===== src/rtl/serial_adder.sv =====
// serial_adder: bit-serial unsigned adder, one bit per clock, LSB first.
// A full-adder bit is built from two half_adder cells and an OR gate; the
// carry lives in a single flop between bit slots.
//
// Ports:
//   clk        rising-edge clock
//   rst_n      synchronous reset, active-low
//   start      add request, honoured only in IDLE or DONE
//   op_a/op_b  WIDTH-bit operands, captured when start is accepted
//   busy       high while bits are being shifted through the adder
//   done       one-cycle strobe, result/carry_out valid
//   result     (op_a + op_b) mod 2^WIDTH, held until the next completion
//   carry_out  carry out of bit WIDTH-1, held with result

module half_adder (
   input  logic a,
   input  logic b,
   output logic s,
   output logic c
);
   assign s = a ^ b;
   assign c = a & b;
endmodule

// state | meaning
// IDLE  | waiting for start
// SHIFT | one operand bit pair added per clock
// DONE  | done strobe cycle; start here begins the next add immediately
module serial_adder #(
   parameter int WIDTH = 8
) (
   input  logic             clk,
   input  logic             rst_n,
   input  logic             start,
   input  logic [WIDTH-1:0] op_a,
   input  logic [WIDTH-1:0] op_b,
   output logic             busy,
   output logic             done,
   output logic [WIDTH-1:0] result,
   output logic             carry_out
);
   localparam int CW = $clog2(WIDTH + 1);

   typedef enum logic [1:0] {IDLE, SHIFT, DONE} state_t;

   state_t           state;
   logic [WIDTH-1:0] a_sr;
   logic [WIDTH-1:0] b_sr;
   logic [WIDTH-1:0] sum_sr;
   logic             carry;
   // Down-counter of remaining bit slots; terminal count 0 marks the last bit.
   logic [CW-1:0]    cnt;

   logic             p0;
   logic             g0;
   logic             s_bit;
   logic             g1;
   logic             c_next;
   logic [WIDTH-1:0] sum_next;

   half_adder u_ha0 (.a(a_sr[0]), .b(b_sr[0]), .s(p0),    .c(g0));
   half_adder u_ha1 (.a(p0),      .b(carry),   .s(s_bit), .c(g1));
   assign c_next = g0 | g1;

   // Right shift with the new sum bit entering at the MSB; written this way
   // so it stays legal when WIDTH is 1.
   always_comb begin
      sum_next = sum_sr >> 1;
      sum_next[WIDTH-1] = s_bit;
   end

   always_ff @(posedge clk) begin
      if (!rst_n) begin
         state     <= IDLE;
         busy      <= 1'b0;
         done      <= 1'b0;
         result    <= '0;
         carry_out <= 1'b0;
         a_sr      <= '0;
         b_sr      <= '0;
         sum_sr    <= '0;
         carry     <= 1'b0;
         cnt       <= '0;
      end else begin
         case (state)
            IDLE, DONE: begin
               done <= 1'b0;
               if (start) begin
                  a_sr   <= op_a;
                  b_sr   <= op_b;
                  sum_sr <= '0;
                  carry  <= 1'b0;
                  cnt    <= CW'(WIDTH - 1);
                  busy   <= 1'b1;
                  state  <= SHIFT;
               end else begin
                  busy  <= 1'b0;
                  state <= IDLE;
               end
            end
            SHIFT: begin
               a_sr   <= a_sr >> 1;
               b_sr   <= b_sr >> 1;
               sum_sr <= sum_next;
               carry  <= c_next;
               if (cnt == '0) begin
                  result    <= sum_next;
                  carry_out <= c_next;
                  busy      <= 1'b0;
                  done      <= 1'b1;
                  state     <= DONE;
               end else begin
                  cnt <= cnt - 1'b1;
               end
            end
            default: begin
               busy  <= 1'b0;
               done  <= 1'b0;
               state <= IDLE;
            end
         endcase
      end
   end
endmodule

===== config.mk =====
export PLATFORM = asap7
export DESIGN_NAME = serial_adder
export DESIGN_NICKNAME = d
export VERILOG_FILES = /design/src/rtl/serial_adder.sv
export SDC_FILE = /design/constraint.sdc
export NUM_CORES = 1
export LEC_CHECK = 0
export BUFFER_PORTS_ARGS = -buffer_cell BUFx2_ASAP7_75t_R
export CORE_MARGIN = 3
export CORE_UTILIZATION = 52
export CORNER = WC
export DETAILED_ROUTE_END_ITERATION = 8
export GPL_TIMING_DRIVEN = 0
export PLACE_DENSITY = 0.77
export SYNTH_ARGS = -nofsm -noshare
export SYNTH_HDL_FRONTEND = slang
export SYNTH_SLANG_ARGS = --single-unit

===== constraint.sdc =====
# times in ps, capacitances in fF
create_clock -name clk -period 370 [get_ports clk]
set_input_delay 74 -clock clk [delete_from_list [all_inputs] [get_ports clk]]
set_output_delay 74 -clock clk [all_outputs]
set_load 5 [all_outputs]

==> results of run 1 <==
where the power goes:
part / internal [mW] / switching, mW
clock network: 0.0185 / 0.0304
registers: 0.109 / 0.00384
logic: 0.0274 / 0.0261
total: 0.155 / 0.0604
critical path: stages (launching register included):
cell and delay, ps:
DFFHQNx1 96, INVx2 19, BUFx6f 28, BUFx6f 30, BUFx6f 31
layout make-up:
type / instances / area share [%]
well taps: 52 / 4.592
plain buffers: 28 / 9.183
clock buffers: 7 / 1.810
multi-input cells: 97 / 35.14
flip-flops and latches: 40 / 35.32
inverters: 43 / 6.004
repair buffers: 35 / 7.947
worst min path at each step:
stage | startpoint | end | slack, ps
floorplan | carry | carry | 75
global placement | carry | carry | 77
detailed placement | sum_sr[1] | sum_sr[1] | 78
CTS | rst_n | busy | 40
global route | rst_n | busy | 38
finish | rst_n | busy | 42
cells by family (layout without fill, tap and decap cells):
logic type,count (synthesis),count (layout)
buf+inv,72,113
flops,40,40
fa+ha+maj,1,1
compound gates,69,69
simple gates,27,27
flip-flops by register name, indices dropped and copies added, names as in the netlist, 4 cells and up:
register,count
b_sr,8
result,8
sum_sr,7
a_sr,8
cnt,4
what timing repair did:
| item | in CTS | in global routing |
|---|---|---|
| setup buffers | 4 | 2 |
| pin swaps | 1 | 3 |
| endpoints found under the setup margin | 2 | 2 |
| gates cloned | 0 | 0 |
| resized for setup | 4 | 4 |
cells in the mapped netlist, types with 2 or more instances:
| cell | instances | share of area (%) |
|---|---|---|
| AND2x2 | 2 | 0.62 |
| AO32x1 | 16 | 6.6 |
| OA211x2 | 25 | 10 |
| OA21x2 | 15 | 5.4 |
| INVx1 | 41 | 6.3 |
| BUFx3 | 6 | 1.9 |
| BUFx6f | 12 | 6.2 |
| AOI211x1 | 2 | 1.2 |
| DFFHQNx1 | 40 | 41 |
| AND4x1 | 2 | 0.72 |
| AND4x2 | 2 | 0.82 |
| AOI21x1 | 2 | 0.82 |
| OR3x1 | 2 | 0.62 |
| OR5x1 | 10 | 4.1 |
| BUFx2 | 10 | 2.6 |
| OAI22x1 | 8 | 4.1 |
| AND3x1 | 2 | 0.62 |
routing by layer:
layer  up-vias  wire length [um]  GRT usage (%)
M1         817                 -              -
M5           0                42          2.151
M3         142               246          6.361
M6           0                 0              0
M2        1071               213          8.194
M7           -                 0              0
M4          25                51          1.500
placed cells by master (no fill, tap or decap), types with 3 or more instances in the layout:
cell type  count
BUFx2         49
DFFHQNx1      40
INVx1         37
OA211x2       25
AO32x1        16
OA21x2        15
BUFx6f        13
OR5x1         10
OAI22x1        8
INVx2          5
BUFx3          5
BUFx4f         3
per-stage QoR:
step / hold slack, ps / util, % / area, sq um / power (mW) / cells
2_1_floorplan: 75.09 / - / 28.31 / 0.1601 / 209
3_3_place_gp: 76.99 / 61.96 / 31.94 / 0.1693 / 290
3_5_place_dp: 78.30 / 61.96 / 31.94 / 0.1697 / 290
4_1_cts: 40.14 / 63.91 / 32.95 / 0.2170 / 301
5_1_grt: 38.24 / 64.06 / 33.02 / 0.2228 / 302
6_report: 41.52 / 64.06 / 33.02 / 0.2159 / 302
==> impl_metrics.json, run 1 <==
{
  "synth-seq-cells": 40,
  "required_ps": 296,
  "pwr_density_cell_nw_per_um2": 6538,
  "r2r_slack_ps": 17,
  "cp-start-kind": "flip-flop",
  "dpl.hpwl_um": 409.4,
  "min_period_over_period_pct": 97.20,
  "syn_nets": 229,
  "grt_max_degree": 12,
  "synth.avg_cell_area_sq_um": 0.1355,
  "grt_pass1_wl_um": 865,
  "cts.clk_slew.worst_paths_ps": 55,
  "io_pins": 30,
  "synth_warnings": 1,
  "rows": 26,
  "synth_fa_ha_area_share_pct": 0.7209,
  "cts_htree_levels": 2,
  "first_pass_iters": 4,
  "hp-class": "in -> reg",
  "synth_cell_type_count": 29,
  "path_max_fanout": 10,
  "grt_use_total_pct": 3.705,
  "finalSetupViolations": 0,
  "slew_headroom_pct": 66.19,
  "area_growth_pct": 16.63,
  "dpl_worst_slack_ps": -14.70,
  "timing.fmax_ghz": 2.781,
  "async_reset_ff_share_pct": 0,
  "synth_comb_area_leader": "compound AO/OA/AOI/OAI gates",
  "grt_overflow": 0,
  "routed_via_density": 6.805,
  "diodes": 0,
  "synth_area_sq_um": 28.31,
  "numCtsBuffers": 5,
  "r2r_cells": 4,
  "io_buffers": 29,
  "cts_tree": "built",
  "vdd_ir_drop_max_mv": 1.808,
  "synthXorXnorAreaFrac_pct": 0,
  "layout.nets": 270,
  "status": "complete, no violations",
  "multi_input_area_sq_um": 11.61,
  "drtIter0Drc": 40,
  "r2r_end": "result[6]",
  "crit_type": "reg -> out",
  "gp_routability_congestion": 0.5183,
  "endpoint": "busy",
  "cts_buffer_depth": 2,
  "die_w_um": 13.38,
  "fin_crit_ps": 359.6,
  "die_y_um": 13.38,
  "wl_per_cell_um": 1.831,
  "max_slew.worst_pin.slew_ps": 108.2,
  "routed_wl_um": 553,
  "synthCells": 209,
  "fp.dieArea_sq_um": 179.0,
  "r2r-start": "cnt[0]",
  "setup_slack_ps": 10.37,
  "finalSetupTns_ps": 0,
  "holdBufCountCts": 0,
  "clock_latency_ps": 78,
  "start_util_pct": 54.92,
  "leakage_nw": 440.5,
  "postRouteAntennaNets": 0,
  "hold_violations": 0,
  "drive_gt1_share_pct": 49.60,
  "critical_path.endpoint_type": "primary output",
  "synthSimpleGateAreaFrac_pct": 10.97,
  "register_area_sq_um": 11.66,
  "drv_slew": 0,
  "synth_compound_area_share_pct": 29.30,
  "grt_pass1_vias": 1830,
  "numClockSinks": 40,
  "clock_skew_ps": 7.617,
  "ys.flop_type": "DFFHQNx1",
  "crit_arrival_ps": 286,
  "core-area_sq_um": 51.55,
  "fill_cells": 282,
  "seq_area_frac_synth_pct": 41.19,
  "via_count": 2055,
  "startpoint": "busy",
  "whs_path_depth": 3,
  "maxCapViolations": 0,
  "drc": 0,
  "root_buffer": "BUFx2"
}
(Power assumes the default switching activity.)
==> run 2: changes to the inputs <==
Settings changed: BUFFER_PORTS_ARGS -buffer_cell BUFx2_ASAP7_75t_R to not set, CORE_UTILIZATION 52 to 55, DONT_BUFFER_PORTS set to 1, PLACE_DENSITY 0.77 to 0.76.
==> run 2 against run 1 <==
  * Final cell count shrank 11%
  * Via count shrank 3.6%
  * Utilization shrank 0.27 points
  * First-iteration DRC count grew 93%
==> impl_metrics.json, run 2 (same netlist as run 1, synthesis figures left out) <==
{
  "status": "complete, no violations",
  "clock_latency_ps": 81,
  "grt_use_total_pct": 3.929,
  "min_period_over_period_pct": 96.84,
  "r2r_cells": 6,
  "die_w_um": 13.18,
  "drc": 0,
  "diodes": 0,
  "grt_max_degree": 13,
  "crit_type": "reg -> out",
  "area_growth_pct": 8.395,
  "root_buffer": "BUFx2",
  "hp-class": "in -> reg",
  "drtIter0Drc": 77,
  "whs_path_depth": 2,
  "maxCapViolations": 0,
  "first_pass_iters": 4,
  "start_util_pct": 58.85,
  "via_count": 1980,
  "drive_gt1_share_pct": 41.82,
  "timing.fmax_ghz": 2.791,
  "hold_slack_ps": 11.50,
  "max_slew.worst_pin.slew_ps": 107.4,
  "register_area_sq_um": 11.66,
  "slew_headroom_pct": 66.43,
  "pwr_density_cell_nw_per_um2": 6979,
  "grt_overflow": 0,
  "wl_per_cell_um": 2.111,
  "dp_cells": 259,
  "crit_arrival_ps": 284,
  "rsz0062_at_grt": "no",
  "die_y_um": 13.18,
  "leakage_nw": 397.0,
  "crit_chain": "INVx1, BUFx6f, BUFx6f",
  "gp_routability_congestion": 0.5295,
  "numClockSinks": 40,
  "grt_pass1_wl_um": 889,
  "io_buffers": 0,
  "hold_violations": 0,
  "layout.nets": 239,
  "fp.dieArea_sq_um": 173.6,
  "final_common_cell": "DFFHQNx1",
  "r2r_slack_ps": 16,
  "path_buf_inv": 3,
  "clock_skew_ps": 8.096,
  "numCtsBuffers": 5,
  "cts_htree_levels": 2,
  "critical_path.top_delay_family": "buffers and inverters",
  "final_cell_mix": "DFFHQNx1 (40), INVx1 (39), OA211x2 (25)",
  "routed_via_density": 7.333,
  "critical_path.endpoint_type": "primary output",
  "hold_path_startpoint": "rst_n",
  "postRouteAntennaNets": 0,
  "cp-start-kind": "flip-flop",
  "cp_slowest_cell": "DFFHQNx1",
  "cts.clk_slew.worst_paths_ps": 58,
  "r2r_end": "result[7]",
  "fin_crit_ps": 358.3,
  "cts_tree": "built",
  "fill_cells": 252,
  "routed_wl_um": 570,
  "multi_input_area_sq_um": 11.61,
  "vdd_ir_drop_max_mv": 1.850,
  "dpl.hpwl_um": 427.7,
  "path_max_fanout": 10,
  "max_stage_delay_ps": 93,
  "r2r-start": "carry",
  "min_to": "busy",
  "required_ps": 296,
  "core-area_sq_um": 48.11,
  "cts_buffer_depth": 2,
  "rows": 25,
  "grt_pass1_vias": 1781,
  "io_pins": 30,
  "fin_cells": 270,
  "crit_top_cell": "BUFx6f",
  "finalSetupViolations": 0,
  "drv_slew": 0,
  "reg.largest.list": "a_sr (8), b_sr (8), result (8)"
}
-- run 2: cell count changes in the layout (fill, tap and decap cells not counted), sizes merged --
cell / previous run / this run
BUF: 70 / 39
INV: 43 / 44
-- run 2: area by class of cell --
| class | instances | share of cell area, % |
|---|---|---|
| well taps | 50 | 4.751 |
| clock inverters | 1 | 0.2375 |
| multi-input cells | 97 | 37.81 |
| repair buffers | 4 | 0.9976 |
| plain buffers | 28 | 9.881 |
| flip-flops and latches | 40 | 38.00 |
| clock buffers | 7 | 1.948 |
| inverters | 43 | 6.366 |
-- run 2: per-layer routing --
| metal | GRT usage [%] | wire length, um | vias to the layer above |
|---|---|---|---|
| M1 | - | - | 756 |
| M2 | 7.752 | 208 | 1061 |
| M3 | 7.483 | 263 | 131 |
| M4 | 2.068 | 60 | 32 |
| M5 | 1.874 | 37 | 0 |
| M6 | 0 | 0 | 0 |
| M7 | 0 | 0 | - |
-- run 2: repair_timing --
action,CTS,global route
pin swaps,2,0
setup endpoints to repair,2,1
gates resized for setup,2,1
hold buffers,0,0
setup buffers,4,0
-- run 2: worst max-delay path by stage --
stage          slack (ps)     from  depth (start not counted)   endpoint
2_1_floorplan           3    carry                          6  result[7]
3_3_place_gp          -15  b_sr[0]                          6  result[7]
3_5_place_dp          -19  b_sr[0]                          6  result[7]
4_1_cts                 5     busy                          3       busy
5_1_grt               0.7     busy                          3       busy
6_report               12     busy                          3       busy
-- run 2: metrics by stage --
step | total power [mW] | util, % | worst slack [ps] | TNS [ps] | cell area (sq um)
floorplan | 0.1601 | - | 2.687 | 0 | 28.31
global placement | 0.1641 | 61.88 | -15.05 | -15.05 | 29.77
detailed placement | 0.1651 | 61.88 | -18.63 | -18.63 | 29.77
CTS | 0.2137 | 63.67 | 5.106 | 0 | 30.63
global route | 0.2196 | 63.79 | 0.7193 | 0 | 30.69
finish | 0.2142 | 63.79 | 11.69 | 0 | 30.69
-- run 2: worst register-to-register path: cells and delay by family, from the launching register on --
family / cells / stage delay, ps
and+or+nand+nor: 1 / 62
AOI/OAI and AO/OA: 1 / 55
adders and majority gates: 1 / 64
DFF: 1 / 91
buffers and inverters: 3 / 79
-- run 2: report_power, final --
| part | internal, mW | total, mW | switching [mW] |
|---|---|---|---|
| clock | 0.0194 | 0.0525 | 0.0331 |
| combinational | 0.0231 | 0.0485 | 0.0251 |
| sequential | 0.109 | 0.113 | 0.00376 |
| total | 0.152 | 0.214 | 0.0620 |
